File: src/rtl/cordic_iter_engine_if.sv
// cordic_iter_engine_if: operand, index-stream and result signals of the CORDIC iteration engine
interface cordic_iter_engine_if #(parameter int WIDTH = 16);
  logic [1:0] coordinate_system_in;
  logic mode_in;
  logic start;
  logic signed [WIDTH-1:0] x_in;
  logic signed [WIDTH-1:0] y_in;
  logic signed [WIDTH-1:0] z_in;
  logic [5:0] idx_in;
  logic idx_valid;
  logic idx_last;
  logic idx_ready;
  logic busy;
  logic done;
  logic err;
  logic signed [WIDTH-1:0] x_out;
  logic signed [WIDTH-1:0] y_out;
  logic signed [WIDTH-1:0] z_out;
  modport master (
    output coordinate_system_in, mode_in, start, x_in, y_in, z_in, idx_in, idx_valid, idx_last,
    input idx_ready, busy, done, err, x_out, y_out, z_out
  );
  modport slave (
    input coordinate_system_in, mode_in, start, x_in, y_in, z_in, idx_in, idx_valid, idx_last,
    output idx_ready, busy, done, err, x_out, y_out, z_out
  );
endinterface

File: src/rtl/cordic_iter_engine.sv
// cordic_iter_engine: one CORDIC micro-rotation per index accepted from counter_mod
module cordic_iter_engine #(
  parameter int WIDTH = 16,
  parameter int FRAC = 13,
  parameter int ROM_DEPTH = 16
) (
  input logic clk,
  input logic rst,
  cordic_iter_engine_if.slave bus
);
  typedef enum logic [1:0] {IDLE, LOAD, RUN, DONE} state_t;
  localparam logic [1:0] LIN = 2'b00;
  localparam logic [1:0] HYP = 2'b11;
  localparam logic [1:0] RSV = 2'b10;
  // round(atan(2^-i) * 2^13) and round(atanh(2^-i) * 2^13); atanh entry 0 is never used
  localparam logic signed [15:0] ATAN [16] = '{
    16'sd6434, 16'sd3798, 16'sd2007, 16'sd1019, 16'sd511, 16'sd256, 16'sd128, 16'sd64,
    16'sd32, 16'sd16, 16'sd8, 16'sd4, 16'sd2, 16'sd1, 16'sd0, 16'sd0
  };
  localparam logic signed [15:0] ATANH [16] = '{
    16'sd0, 16'sd4500, 16'sd2092, 16'sd1029, 16'sd513, 16'sd256, 16'sd128, 16'sd64,
    16'sd32, 16'sd16, 16'sd8, 16'sd4, 16'sd2, 16'sd1, 16'sd1, 16'sd0
  };
  state_t state;
  logic [1:0] cs;
  logic mode;
  logic signed [WIDTH-1:0] x, y, z, xs, ys, e, x_n, y_n, z_n;
  logic dp, hyp0, in_rom;
  // micro-rotation for the index currently offered; index 0 in hyperbolic mode is a no-op
  always_comb begin
    xs = x >>> bus.idx_in;
    ys = y >>> bus.idx_in;
    dp = mode ? y[WIDTH-1] : ~z[WIDTH-1];
    in_rom = cs != LIN && bus.idx_in < 6'(ROM_DEPTH);
    e = in_rom ? (cs == HYP ? WIDTH'(ATANH[bus.idx_in[3:0]]) : WIDTH'(ATAN[bus.idx_in[3:0]]))
      : bus.idx_in > 6'(FRAC) ? '0 : WIDTH'(1) << (6'(FRAC) - bus.idx_in);
    hyp0 = cs == HYP && bus.idx_in == 6'd0;
    x_n = (hyp0 || cs == LIN) ? x : (dp ^ (cs == HYP)) ? x - ys : x + ys;
    y_n = hyp0 ? y : dp ? y + xs : y - xs;
    z_n = hyp0 ? z : dp ? z - e : z + e;
  end
  // control FSM with registered handshake/status outputs and result capture
  always_ff @(posedge clk) begin
    if (!rst) begin
      state <= IDLE;
      cs <= '0;
      mode <= 1'b0;
      x <= '0;
      y <= '0;
      z <= '0;
      bus.idx_ready <= 1'b0;
      bus.busy <= 1'b0;
      bus.done <= 1'b0;
      bus.err <= 1'b0;
      bus.x_out <= '0;
      bus.y_out <= '0;
      bus.z_out <= '0;
    end else begin
      case (state)
        IDLE: if (bus.start) begin
          cs <= bus.coordinate_system_in;
          mode <= bus.mode_in;
          x <= bus.x_in;
          y <= bus.y_in;
          z <= bus.z_in;
          bus.err <= bus.coordinate_system_in == RSV;
          if (bus.coordinate_system_in == RSV) begin
            bus.x_out <= bus.x_in;
            bus.y_out <= bus.y_in;
            bus.z_out <= bus.z_in;
            bus.done <= 1'b1;
            state <= DONE;
          end else begin
            bus.busy <= 1'b1;
            state <= LOAD;
          end
        end
        LOAD: begin
          bus.idx_ready <= 1'b1;
          state <= RUN;
        end
        RUN: if (bus.idx_valid) begin
          x <= x_n;
          y <= y_n;
          z <= z_n;
          if (hyp0) bus.err <= 1'b1;
          if (bus.idx_last) begin
            bus.x_out <= x_n;
            bus.y_out <= y_n;
            bus.z_out <= z_n;
            bus.done <= 1'b1;
            bus.busy <= 1'b0;
            bus.idx_ready <= 1'b0;
            state <= DONE;
          end
        end
        DONE: begin
          bus.done <= 1'b0;
          state <= IDLE;
        end
        default: state <= IDLE;
      endcase
    end
  end
endmodule
File: src/flat_wrapper.sv
// flat-port wrapper written by rule: the top's interface ports become plain ports
module cordic_iter_engine_flat 
#(
  parameter int WIDTH = 16,
  parameter int FRAC = 13,
  parameter int ROM_DEPTH = 16
)
  (clk, rst, bus_coordinate_system_in, bus_mode_in, bus_start, bus_x_in, bus_y_in, bus_z_in, bus_idx_in, bus_idx_valid, bus_idx_last, bus_idx_ready, bus_busy, bus_done, bus_err, bus_x_out, bus_y_out, bus_z_out);
  cordic_iter_engine_if #(.WIDTH(WIDTH)) bus_i ();
  input logic clk;
  input logic rst;
  input wire logic [$bits(bus_i.coordinate_system_in)-1:0] bus_coordinate_system_in;
  input wire logic [$bits(bus_i.mode_in)-1:0] bus_mode_in;
  input wire logic [$bits(bus_i.start)-1:0] bus_start;
  input wire logic [$bits(bus_i.x_in)-1:0] bus_x_in;
  input wire logic [$bits(bus_i.y_in)-1:0] bus_y_in;
  input wire logic [$bits(bus_i.z_in)-1:0] bus_z_in;
  input wire logic [$bits(bus_i.idx_in)-1:0] bus_idx_in;
  input wire logic [$bits(bus_i.idx_valid)-1:0] bus_idx_valid;
  input wire logic [$bits(bus_i.idx_last)-1:0] bus_idx_last;
  output wire logic [$bits(bus_i.idx_ready)-1:0] bus_idx_ready;
  output wire logic [$bits(bus_i.busy)-1:0] bus_busy;
  output wire logic [$bits(bus_i.done)-1:0] bus_done;
  output wire logic [$bits(bus_i.err)-1:0] bus_err;
  output wire logic [$bits(bus_i.x_out)-1:0] bus_x_out;
  output wire logic [$bits(bus_i.y_out)-1:0] bus_y_out;
  output wire logic [$bits(bus_i.z_out)-1:0] bus_z_out;
  assign bus_i.coordinate_system_in = bus_coordinate_system_in;
  assign bus_i.mode_in = bus_mode_in;
  assign bus_i.start = bus_start;
  assign bus_i.x_in = bus_x_in;
  assign bus_i.y_in = bus_y_in;
  assign bus_i.z_in = bus_z_in;
  assign bus_i.idx_in = bus_idx_in;
  assign bus_i.idx_valid = bus_idx_valid;
  assign bus_i.idx_last = bus_idx_last;
  assign bus_idx_ready = bus_i.idx_ready;
  assign bus_busy = bus_i.busy;
  assign bus_done = bus_i.done;
  assign bus_err = bus_i.err;
  assign bus_x_out = bus_i.x_out;
  assign bus_y_out = bus_i.y_out;
  assign bus_z_out = bus_i.z_out;
  cordic_iter_engine #(.WIDTH(WIDTH), .FRAC(FRAC), .ROM_DEPTH(ROM_DEPTH)) u_core (.clk(clk), .rst(rst), .bus(bus_i));
endmodule
File: config.mk
export PLATFORM = ihp-sg13g2
export DESIGN_NAME = cordic_iter_engine_flat
export DESIGN_NICKNAME = d
export VERILOG_FILES = /design/src/rtl/cordic_iter_engine_if.sv /design/src/rtl/cordic_iter_engine.sv /design/src/flat_wrapper.sv
export SDC_FILE = /design/constraint.sdc
export NUM_CORES = 1
export LEC_CHECK = 0
export BUFFER_PORTS_ARGS = -buffer_cell sg13g2_buf_1
export CORE_ASPECT_RATIO = 1.75
export CORE_MARGIN = 22
export CORE_UTILIZATION = 30
export CTS_CLUSTER_SIZE = 7
export DETAILED_ROUTE_END_ITERATION = 16
export HOLD_SLACK_MARGIN = 0.05
export PLACE_DENSITY = 0.47
export SLEW_MARGIN = 0
export SYNTH_ARGS = -nofsm -noshare
export SYNTH_HDL_FRONTEND = slang
export SYNTH_SLANG_ARGS = --single-unit
File: constraint.sdc
create_clock -name clk -period 3.1 [get_ports clk]
set_clock_uncertainty 0.15 [all_clocks]
set_input_delay 0.155 -clock clk [delete_from_list [all_inputs] [get_ports clk]]
set_output_delay 0.155 -clock clk [all_outputs]
set_load 0.1 [all_outputs]
# After elaboration in Yosys (flattened, before gate mapping)
# Memories as Yosys holds them, arrays and structs flattened.
# Cells that the tools add are included.
[totals]
ff_bits = 105
elab_cells = 118
n_memories = 2
romBits = 512
out_inout_bits = 52
in_bits = 62
[classes]
add_sub_neg = 7
magnitude_cmp = 3
n_mux = 58
n_bitwise = 3
n_shift = 3
n_eq_ne = 11
n_reduce_logical = 18
[mem_list]
columns = ["name", "depth", "word_bits", "rd", "rd_clocked_by_memory_dff", "write_ports", "line_no", "rtl"]
rows = [
  ["(no name shown)", 16, 16, 1, 0, 0, "cordic_iter_engine.sv:35", "e = in_rom ? (cs == HYP ? WIDTH'(ATANH[bus.idx_in[3:0]]) : WIDTH'(ATAN[bus.idx_in[3:0]]))"],
  ["(no name shown)", 16, 16, 1, 0, 0, "cordic_iter_engine.sv:35", ""],
]
[ops]
columns = ["cell", "count"]
rows = [
  ["16-bit 2-to-1 mux", 31],
  ["16-bit one-hot mux with 2 select lines", 6],
  ["16-bit adder", 3],
  ["16-bit subtractor", 3],
  ["16-bit by 6-bit >>> shifter with 16-bit output", 2],
  ["1-bit by 6-bit << shifter with 16-bit output (first input constant)", 1],
  ["5-bit AND reduction", 3],
  ["1-bit 2-to-1 mux", 12],
  ["3-bit AND reduction", 3],
  ["2-bit == test (second input constant)", 4],
  ["2-bit 2-to-1 mux", 4],
  ["2-bit != test (second input constant)", 4],
  ["2-bit one-hot mux with 4 select lines", 1],
  ["6-bit by 4-bit > comparator with 1-bit output (second input constant)", 1],
  ["6-bit logical NOT", 1],
  ["6-bit by 5-bit < comparator with 1-bit output (second input constant)", 1],
  ["1-bit one-hot mux with 2 select lines", 3],
  ["2-bit nonzero test", 3],
  ["4-bit by 6-bit subtractor with 6-bit output (first input constant)", 1],
  ["5-bit >= comparator (second input constant)", 1],
  ["4-bit inverter with 5-bit output", 1],
  ["2-bit logical NOT", 2],
  ["2-bit by 1-bit != test with 1-bit output (second input constant)", 2],
  ["4-bit AND reduction", 1],
  ["8 further kinds", 9],
]

# Longest topological paths before layout
# Gate-level depths: netlist of the first run.
[depth]
depth_word = 12
depth_mapped = 31
ltp_nobuf = 20

# Worst setup path before layout of the first run
# Ideal clock, no wire load.
[synth_timing]
path_type = "in2reg"
startpoint = "input bus_idx_in[5]"
endpoint = "register u_core.x[15]"
slack_ps = -286
path_stages = 31
setup_ps = 117
t_required_ps = 2833
arrival_time_ps = 3119
n_path_buf = 11
path_cell_list = "buf_8 buf_8 nand2b_1 buf_8 nor3_1 or4_1 buf_2 a21o_1 buf_2 nand4_1 buf_2 nor4_2 and3_1 buf_2 o21ai_1 buf_4 xnor2_1 mux2_1 buf_4 or2_1 buf_2 and2_1 o21ai_1 and2_1 or3_1 buf_4 nand4_1 nand2_2 xnor2_1 a21o_1 a21o_1"
[synth_between]
elab_chain_cells = 6
elab_cells_between_ends = 10
cone_classes = "add/sub (2); shift (1); mux (4); reduce/logical (3)"
[synth_lines]
columns = ["item", "line_no", "rtl"]
rows = [
  ["from (decl)", "flat_wrapper.sv:18", "input wire logic [$bits(bus_i.idx_in)-1:0] bus_idx_in;"],
  ["16-bit by 6-bit >>> shifter with 16-bit output / 6-bit logical NOT (equally long branches)", "cordic_iter_engine.sv:32, cordic_iter_engine.sv:37", ""],
  ["16-bit adder (tied with other cells)", "cordic_iter_engine.sv:38", "x_n = (hyp0 || cs == LIN) ? x : (dp ^ (cs == HYP)) ? x - ys : x + ys;"],
  ["16-bit 2-to-1 mux / 1-bit logical OR (equally long branches)", "cordic_iter_engine.sv:38", ""],
  ["16-bit 2-to-1 mux *", "cordic_iter_engine.sv:38", ""],
  ["16-bit 2-to-1 mux *", "cordic_iter_engine.sv:82", "RUN: if (bus.idx_valid) begin"],
  ["16-bit one-hot mux with 2 select lines *", "cordic_iter_engine.sv:59", "case (state)"],
  ["to (signal assigned)", "cordic_iter_engine.sv:63", "x <= bus.x_in;"],
  ["to (signal assigned)", "cordic_iter_engine.sv:83", "x <= x_n;"],
  ["to (decl)", "cordic_iter_engine.sv:27", "logic signed [WIDTH-1:0] x, y, z, xs, ys, e, x_n, y_n, z_n;"],
]
# Mark *: on every way between the ends. The rest lies on a longest branch, timed or not. The select of a mux whose other input is x is not followed.
# A chain may end at the register's enable or synchronous reset.

# Worst setup path after layout of the first run
[layout_timing]
startpoint = "input bus_idx_in[2]"
endpoint = "register u_core.x[13]"
# Same word-level chain as after synthesis.

==> results of run 1 <==
## state kept, by name, indices dropped and copies added (netlist names)
name,cells
u_core.bus.idx_ready,1
u_core.y,16
u_core.bus.z_out,16
u_core.bus.err,1
u_core.bus.done,1
u_core.z,16
u_core.mode,1
u_core.x,16
u_core.bus.busy,1
u_core.state,2
u_core.bus.x_out,16
u_core.cs,2
u_core.bus.y_out,16
## worst min-delay path by stage
stage | start | to | slack, ns | depth (start not counted)
after floorplan | bus_coordinate_system_in[1] | u_core.cs[1] | 0.11 | 2
after global placement | u_core.bus.x_out[13] | u_core.bus.x_out[13] | 0.13 | 2
after detailed placement | u_core.bus.x_out[13] | u_core.bus.x_out[13] | 0.14 | 2
after CTS | bus_idx_valid | u_core.bus.idx_ready | 0.05 | 4
after global routing | bus_x_in[6] | u_core.bus.x_out[6] | 0.10 | 5
final | bus_x_in[9] | u_core.bus.x_out[9] | 0.11 | 5
## worst max-delay path, delay by kind of cell
family	cells	cell delay (ns)
buffers and inverters	11	1.29
AOI/OAI and AO/OA	11	1.13
and+or+nand+nor	8	1.00
muxes	1	0.18
## repair_timing
action | 4_1_cts | 5_1_grt
pin swaps | 128 | 118
gates resized for setup | 90 | 93
hold buffers | 49 | 0
endpoints found under the hold margin | 86 | 0
endpoints found under the setup margin | 52 | 58
setup buffers | 112 | 58
## power by group through the flow
stage          registers (W)  clock network, W  logic, W
2_1_floorplan        0.00223                 0   0.00159
3_3_place_gp         0.00210                 0   0.00238
3_5_place_dp         0.00210                 0   0.00239
4_1_cts              0.00208           0.00133   0.00261
5_1_grt              0.00210           0.00138   0.00300
6_report             0.00209           0.00129   0.00274
## layout by cell type, fill, tap and decap left out, types with 34 or more instances in the layout
| cell type | count |
|---|---|
| buf_1 | 736 |
| nor2_1 | 218 |
| a21oi_1 | 145 |
| nand2_1 | 139 |
| o21ai_1 | 138 |
| buf_2 | 119 |
| tiehi | 105 |
| xnor2_1 | 88 |
| dfrbpq_1 | 87 |
| nand3_1 | 78 |
| inv_1 | 56 |
| dlygate4sd3_1 | 49 |
| mux2_1 | 46 |
| a21oi_2 | 44 |
| and2_1 | 40 |
| a221oi_1 | 40 |
| nand2b_1 | 35 |
| nor2_2 | 34 |
| a22oi_1 | 34 |
## metrics by stage
step,TNS [ns],cells
after floorplan,-2.86,1889
after global placement,-28.00,2412
after detailed placement,-32.05,2413
after CTS,-13.53,2587
after global routing,-31.13,2631
final,-21.63,2631
## synth_stat cells, types with 2 or more instances
master	number	area share [%]
nor2_1	242	7.7
dfrbpq_1	105	23
nor2_2	10	0.48
a22oi_1	34	1.6
or3_1	12	0.67
nor3_2	8	0.57
nor4_1	15	0.72
xor2_1	20	1.3
nor2b_1	26	1.0
nor3_1	45	1.8
a21oi_2	6	0.38
a21o_1	34	1.9
mux2_2	13	1.1
nor2b_2	3	0.17
buf_16	15	3.0
buf_1	113	3.6
nand4_1	23	1.1
a21oi_1	183	7.3
nand3b_1	8	0.45
nor4_2	5	0.48
or2_2	5	0.24
and3_1	13	0.72
buf_8	30	3.1
buf_2	52	2.1
nand2b_1	36	1.4
or2_1	28	1.1
xnor2_1	88	5.6
inv_1	50	1.2
mux2_1	46	3.7
mux4_1	15	2.5
a221oi_1	40	2.5
nand2_2	7	0.33
buf_4	26	1.7
nand2_1	156	5.0
and4_1	5	0.32
o21ai_1	138	5.5
inv_2	5	0.16
and2_1	40	1.6
or4_1	2	0.13
nand3_1	78	3.1
## metal layers
layer   vias up  routed length (µm)
Metal5        -                   1
Metal1     7758                   -
Metal2     7191               40700
Metal3      704               25900
Metal4        2                5720
## final cells by class
cell class | count | area (µm²) | share of cell area [%]
Multi-Input combinational cell | 1388 | 14900 | 49.4
Timing Repair Buffer | 954 | 8200 | 27.2
Sequential cell | 105 | 5180 | 17.2
Clock buffer | 17 | 771 | 2.56
Tie cell | 105 | 762 | 2.53
Inverter | 55 | 314 | 1.04
Clock inverter | 7 | 38.1 | 0.126
## logic make-up after synthesis
logic type / after synthesis / synth area share, %
multiplexers: 74 / 7.30
other: 1 / 0.0318
AO/OA/AOI/OAI: 436 / 19.3
AND/OR/NAND/NOR: 770 / 29.3
XOR/XNOR: 108 / 6.87
buffers and inverters: 291 / 14.7
flip-flops: 105 / 22.5
==> flow_summary.ini, run 1 <==
[status]
violations = max-fanout violations, negative setup slack
status = complete, but fails checks

[pwr]
switchingPower_w = 0.00214
power.total_w = 0.00612
clkPwrFrac_pct = 21.1
ir_worst_vdd_uv = 7740
internal_power_w = 0.00398
power_frac_comb_pct = 44.8
swShare_pct = 34.9
power.density_mw_per_mm2 = 203
seqPwrFrac_pct = 34.1
leakagePower_nw = 2950

[synth]
ys_seq_area_share_pct = 22.5
yosysWarningCount = 1
syn_inst = 1785
yosys_register_bits = 105
synth.avg_cell_area_um2 = 12.8
synth_flop_cell = dfrbpq_1
syn_area_mm2 = 0.0228
synth_cell_types = 45

[placement]
gp_congestion = 0.528
hpwl_mm = 59.0
post_dp_cell_area_mm2 = 0.0266
pre_cts_slack_ns = -0.900
io_buffers = 113

[grt]
grt_pass1_wl_mm = 108
antenna_found_initial = 0
grt_max_degree = 17
grt.total_usage_pct = 9.21
gr-usage-metal2_pct = 26.1
grt_pass1_vias = 15000
top_usage_layer = Metal2
grt.overflow.total = 0
use_metal4_pct = 0.964
gr-usage-metal3_pct = 11.7

[clocking]
insertion_delay_ns = 0.24
numCtsBuffers = 17
clock_path_buffers = 2
cts_tree = built
htree_levels = 4
cts_sinks = 105
clk_pin_slew_ns = 0.03
cts-root-buf = buf_16

[die]
rows = 96
tap-cell-count = 0
initial_core_util_pct = 30.2
dieArea_mm2 = 0.103
die_h_um = 409
die_w_um = 252
ioPinCount = 114
core-area_mm2 = 0.0756

[setup_path]
cp-endpoint = u_core.x[13]
reg2reg_from = u_core.y[15]
startpoint_type = input pin
cpMostUsedCell = buf_1
rrSetupSlack_ns = -0.67
crit_slowest_cell = or4_1
worstRegToRegCells = 28
crit_path_start = bus_idx_in[2]
end_kind = register
crit_required_ns = 3.06
worstPathMaxFanout = 5
r2r_end = u_core.x[13]
critical-path-max-stage-delay_ns = 0.19
arrival_ns = 3.77
path_class = input pin to register

[detailed_routing]
vias_per_cell = 5.95
ant_nets = 0
wirelength_mm = 72.4
wl_per_cell_um = 27.5
dr.pass1.iters = 5
drc = 0
num_vias = 15700
drt_iter0_drc = 1071

[finish]
drive_above_1_share_pct = 14.5
fillers = 5112
area_growth_pct = 32.1
antennaDiodeCount = 0
final_nets = 2688
fin_util_pct = 39.9
fin_area_mm2 = 0.0301

[sta]
holdWs_ns = 0.110
finalMaxSlewViolations = 0
worst_slew_pin_slew_ns = 0.713
fmax_mhz = 262
period_needed_ns = 3.82
drv_fanout = 1
period_share_pct = 123
setup_viol = 51
grt_setup_unrepaired = yes
hold_viol = 0
final.setup.worst_slack_ns = -0.717
slew_headroom_pct = 71.5

[job]
cap_viol_max_count = 0

[min_path]
min_path_type = input pin to register
No activity file was read; power rests on OpenSTA's default activity.
==> inputs of run 2 (changes only) <==
Clock period 3.1 ns to 3.18 ns, I/O delays scaled along.
==> run 2 against run 1 <==
Net effect: power decreased by 3.4%; largest power group unchanged; clock power decreased by 4%; clock-buffer cell count did not move; via count shrank 3.1%; critical path type unchanged; global-route usage is 0.28 points lower; sequential share of layout area increased by 0.16 points; core utilization shrank 0.36 points; die area unchanged; first-iteration DRC count is 16% lower; critical path depth did not move; the flow still finishes with violations (max-fanout violations, negative setup slack); non-clock buffer count fell by 44; register-to-register slack improved by 0.17 ns.
==> flow_summary.ini, run 2 (synthesized netlist as in run 1, its figures left out) <==
[sta]
slew_headroom_pct = 64.2
setup_viol = 49
fmax_mhz = 271
grt_setup_unrepaired = yes
finalMaxSlewViolations = 0
drv_fanout = 1
period_share_pct = 116
hold_viol = 0
setup_tns_ns = -14.22
period_needed_ns = 3.69
worst_slew_pin_slew_ns = 0.897
final.setup.worst_slack_ns = -0.508

[grt]
grt.overflow.total = 0
grt_pass1_wl_mm = 105
grt_max_degree = 17
antenna_found_initial = 0
grt.total_usage_pct = 8.94
grt_pass1_vias = 14600

[clocking]
clock_path_buffers = 2
cts_sinks = 105
cts_tree = built
htree_levels = 4
numCtsBuffers = 17
clk_pin_slew_ns = 0.03
cts-root-buf = buf_16
insertion_delay_ns = 0.24

[setup_path]
arrival_ns = 3.64
cpMostUsedCell = buf_2
crit_slowest_cell = a221oi_1
critical-path-max-stage-delay_ns = 0.21
worstPathMaxFanout = 8
crit_family = compound AO/OA/AOI/OAI gates
path_class = input pin to register
end_kind = register
worst-path-buf-inv = 11
crit_required_ns = 3.14
startpoint_type = input pin

[detailed_routing]
wl_per_cell_um = 27.4
wirelength_mm = 70.9
drt_iter0_drc = 900
dr.pass1.iters = 5
vias_per_cell = 5.87
ant_nets = 0
num_vias = 15200
drc = 0

[finish]
antennaDiodeCount = 0
fin_util_pct = 39.5
mostFrequentLayoutCells = buf_1 (699), nor2_1 (221), a21oi_1 (152)
mostFrequentLayoutCell = buf_1
drive_above_1_share_pct = 14.4
final_nets = 2644
area_growth_pct = 30.9

[pwr]
ir_worst_vdd_uv = 12400
power.density_mw_per_mm2 = 198
leakagePower_nw = 2980

[min_path]
min_path_type = input pin to register

[placement]
io_buffers = 113
gp_congestion = 0.538
hpwl_mm = 57.8

[status]
status = complete, but fails checks
violations = max-fanout violations, negative setup slack

[job]
cap_viol_max_count = 0

[die]
ioPinCount = 114
tap-cell-count = 0
die_w_um = 252
dieArea_mm2 = 0.103
die_h_um = 409
rows = 96
core-area_mm2 = 0.0756
initial_core_util_pct = 30.2
run 2: cell types whose count changed in the layout (fill, tap and decap cells not counted), moves of 3 or more:
cell / before / now
buf_1: 736 / 699
a21oi_1: 145 / 152
buf_8: 25 / 37
buf_4: 24 / 19
nor2_2: 34 / 31
buf_2: 119 / 110
dlygate4sd3_1: 49 / 44
a21oi_2: 44 / 37
nor2_1: 218 / 221
run 2: through the flow:
step / worst slack [ns] / total power, W / cell area [µm²] / hold WS, ns / instances
final: -0.508 / 0.00592 / 29900 / 0.0998 / 2587
after global routing: -0.787 / 0.00627 / 29900 / 0.0690 / 2587
after CTS: -0.480 / 0.00583 / 29000 / 0.0536 / 2530
after detailed placement: -0.736 / 0.00438 / 26400 / 0.131 / 2379
after global placement: -0.785 / 0.00437 / 26400 / 0.129 / 2379
after floorplan: -0.153 / 0.00372 / 23700 / 0.110 / 1889
run 2: final timing paths:
kind / from / to / slack, ns / cells after the start
worst max-delay path: bus_idx_in[0] / u_core.bus.x_out[13] / -0.51 / 31
worst min-delay path: bus_y_in[0] / u_core.bus.y_out[0] / 0.1 / 5
worst max register to register: u_core.y[11] / u_core.bus.x_out[13] / -0.50 / 27
worst min register to register: u_core.bus.x_out[13] / u_core.bus.x_out[13] / 0.14 / 2
run 2: power breakdown:
part / internal [W] / total [W] / switching, W
Combinational: 0.00114 / 0.00264 / 0.00149
Clock: 0.000779 / 0.00124 / 0.000463
Sequential: 0.00195 / 0.00203 / 0.0000792
run 2: cell type report:
cell class                      instances  area (µm²)
Inverter                               55         316
Multi-Input combinational cell       1388       14800
Timing Repair Buffer                  910        7980
Fill cell                            5065       45700
Clock inverter                          7        38.1
Sequential cell                       105        5180
Clock buffer                           17         771
Tie cell                              105         762
run 2: per-layer routing:
layer	wire length, µm	vias up	GRT usage [%]
Metal1	-	7650	-
Metal2	39100	6913	25.0
Metal3	26000	607	11.5
Metal4	5780	6	0.926
Metal5	46	-	0
run 2: timing repair:
| item | CTS | global route |
|---|---|---|
| pin swaps | 111 | 116 |
| resized for setup | 101 | 96 |
| hold endpoints to repair | 71 | 4 |
| endpoints found under the setup margin | 50 | 57 |
| hold buffers | 41 | 3 |
| setup buffers | 91 | 89 |
run 2: worst reg2reg max path: cells and delay by family (launching register included):
family	cells	stage delay [ns]
buffers and inverters	7	0.65
xor gates and xnor gates	1	0.09
DFF	1	0.29
AOI/OAI and AO/OA	9	0.95
muxes	1	0.17
and+or+nand+nor	9	1.27
==> inputs of run 3 (changes only) <==
Settings changed: CTS_BUF_LIST set to sg13g2_buf_4.
==> run 3 against run 2 <==
Net effect: the run still ends with max-fanout violations, negative setup slack unresolved; combinational power about the same; worst setup slack better by 0.040 ns; power down 12%; wire length about the same; non-clock buffer count down 7; fmax up 1.1%; die area unchanged; first-iteration DRC count up 5.8%; core utilization down 0.72 points; clock-buffer cell count unchanged; critical path type is now register to register.
==> flow_summary.ini, run 3 (synthesized netlist as in run 1, its figures left out) <==
[finish]
drive_above_1_share_pct = 14.8
antennaDiodeCount = 0
fillers = 5137
instances_no_fill = 2580
mostFrequentLayoutCell = buf_1
area_growth_pct = 28.5
seq_area_mm2 = 0.00518
mostFrequentLayoutCells = buf_1 (683), nor2_1 (214), a21oi_1 (148)
multi_input_area_mm2 = 0.0149
final_nets = 2637

[detailed_routing]
drt_iter0_drc = 952
ant_nets = 0
vias_per_cell = 5.93
drc = 0
wirelength_mm = 70.9
dr.pass1.iters = 5
wl_per_cell_um = 27.5
num_vias = 15300

[setup_path]
r2r_end = u_core.bus.y_out[13]
crit_required_ns = 3.22
arrival_ns = 3.69
rrSetupSlack_ns = -0.47
end_kind = register
path_class = register to register
worstRegToRegCells = 27
startpoint_type = register
worstPathMaxFanout = 6
reg2reg_from = u_core.x[7]

[sta]
finalMaxSlewViolations = 0
fmax_mhz = 274
worst_slew_pin_slew_ns = 0.849
period_share_pct = 115
hold_viol = 0
setup_viol = 42
slew_headroom_pct = 66.1
grt_setup_unrepaired = yes
setup_tns_ns = -10.56
final.setup.worst_slack_ns = -0.467
period_needed_ns = 3.65
drv_fanout = 1

[clocking]
clock_path_buffers = 2
cts_sinks = 105
cts_tree = built
htree_levels = 4
cts-root-buf = buf_4
insertion_delay_ns = 0.34
numCtsBuffers = 17
clk_pin_slew_ns = 0.06

[grt]
antenna_found_initial = 0
top_usage_layer = Metal2
grt_pass1_wl_mm = 105
gr-usage-metal2_pct = 25.2
gr-usage-metal3_pct = 11.5
grt_pass1_vias = 14600
grt_max_degree = 17
grt.total_usage_pct = 8.94
grt.overflow.total = 0
use_metal4_pct = 0.836

[placement]
gp_congestion = 0.538
io_buffers = 113
hpwl_mm = 57.8
pre_cts_slack_ns = -0.736
dp.cells = 2379

[die]
tap-cell-count = 0
core-area_mm2 = 0.0756
initial_core_util_pct = 30.2
die_h_um = 409
die_w_um = 252
dieArea_mm2 = 0.103
rows = 96
ioPinCount = 114

[pwr]
power.density_mw_per_mm2 = 178
power.total_w = 0.00522
leakagePower_nw = 2990
ir_worst_vdd_uv = 4140

[min_path]
hold_path_end = u_core.y[12]
hold_path_depth = 4
worstHoldStart = bus_y_in[12]
min_path_type = input pin to register

[job]
cap_viol_max_count = 0

[status]
violations = max-fanout violations, negative setup slack
status = complete, but fails checks
[run 3: changes by cell type in the layout (fill, tap and decap cells not counted), sizes merged]
cell | before | now
buf | 883 | 865
dlygate4sd3 | 44 | 55
[run 3: power by group]
part / internal (W) / total [W] / switching, W
combinational: 0.00113 / 0.00263 / 0.00150
sequential: 0.00194 / 0.00202 / 0.0000780
clock: 0.000204 / 0.000571 / 0.000365
total: 0.00328 / 0.00522 / 0.00194
[run 3: area by class of cell]
| class | instances | share of cell area [%] |
|---|---|---|
| Multi-Input combinational cell | 1388 | 50.7 |
| Inverter | 55 | 1.07 |
| Sequential cell | 105 | 17.7 |
| Tie cell | 105 | 2.60 |
| Clock inverter | 7 | 0.130 |
| Timing Repair Buffer | 903 | 27.0 |
| Clock buffer | 17 | 0.841 |
[run 3: how the worst max path moves through the flow]
stage	start	end	slack, ns	cells after the start
after floorplan	bus_idx_in[0]	u_core.bus.z_out[14]	-0.15	28
after global placement	bus_idx_in[2]	u_core.bus.y_out[15]	-0.78	27
after detailed placement	bus_idx_in[2]	u_core.bus.y_out[15]	-0.74	27
after CTS	u_core.x[7]	u_core.bus.y_out[15]	-0.50	26
after global routing	u_core.x[7]	u_core.y[15]	-0.76	28
final	u_core.x[7]	u_core.bus.y_out[13]	-0.47	27
[run 3: critical path, stage by stage (launching register included)]
cell and delay, ns:
dfrbpq_2 0.22, buf_4 0.10, buf_1 0.08, mux2_1 0.13, mux4_1 0.27, o21ai_1 0.11
nand3_1 0.14, a21oi_1 0.13, and4_2 0.24, a21oi_2 0.07, xnor2_1 0.10, buf_2 0.12
nor4_2 0.16, nor2_1 0.06, nand3_1 0.08, buf_1 0.09, a22oi_1 0.07, a221oi_1 0.17
buf_2 0.13, buf_1 0.09, o21ai_1 0.09, a21oi_2 0.12, xnor2_1 0.11, buf_2 0.11
nand2_2 0.07, xnor2_1 0.14, nor2_2 0.07, o21ai_1 0.11
[run 3: routing by layer]
layer,vias to the layer above,share of wire [%],wire (µm)
Metal5,-,0.13,89
Metal4,11,8.2,5830
Metal2,6991,55,39000
Metal1,7628,-,-
Metal3,674,37,26000
[run 3: metrics by stage]
stage / utilization, % / cell area (µm²) / hold WS (ns)
finish: 38.8 / 29300 / 0.112
CTS: 37.9 / 28700 / 0.0804
detailed placement: 35.0 / 26400 / 0.131
global route: 38.8 / 29300 / 0.0987
global placement: 35.0 / 26400 / 0.129
floorplan: - / 23700 / 0.110
[run 3: what timing repair did]
action | CTS | global route
setup endpoints to repair | 50 | 58
endpoints found under the hold margin | 101 | 2
hold buffers | 54 | 1
resized for setup | 96 | 97
setup buffers | 100 | 53
pin swaps | 116 | 116
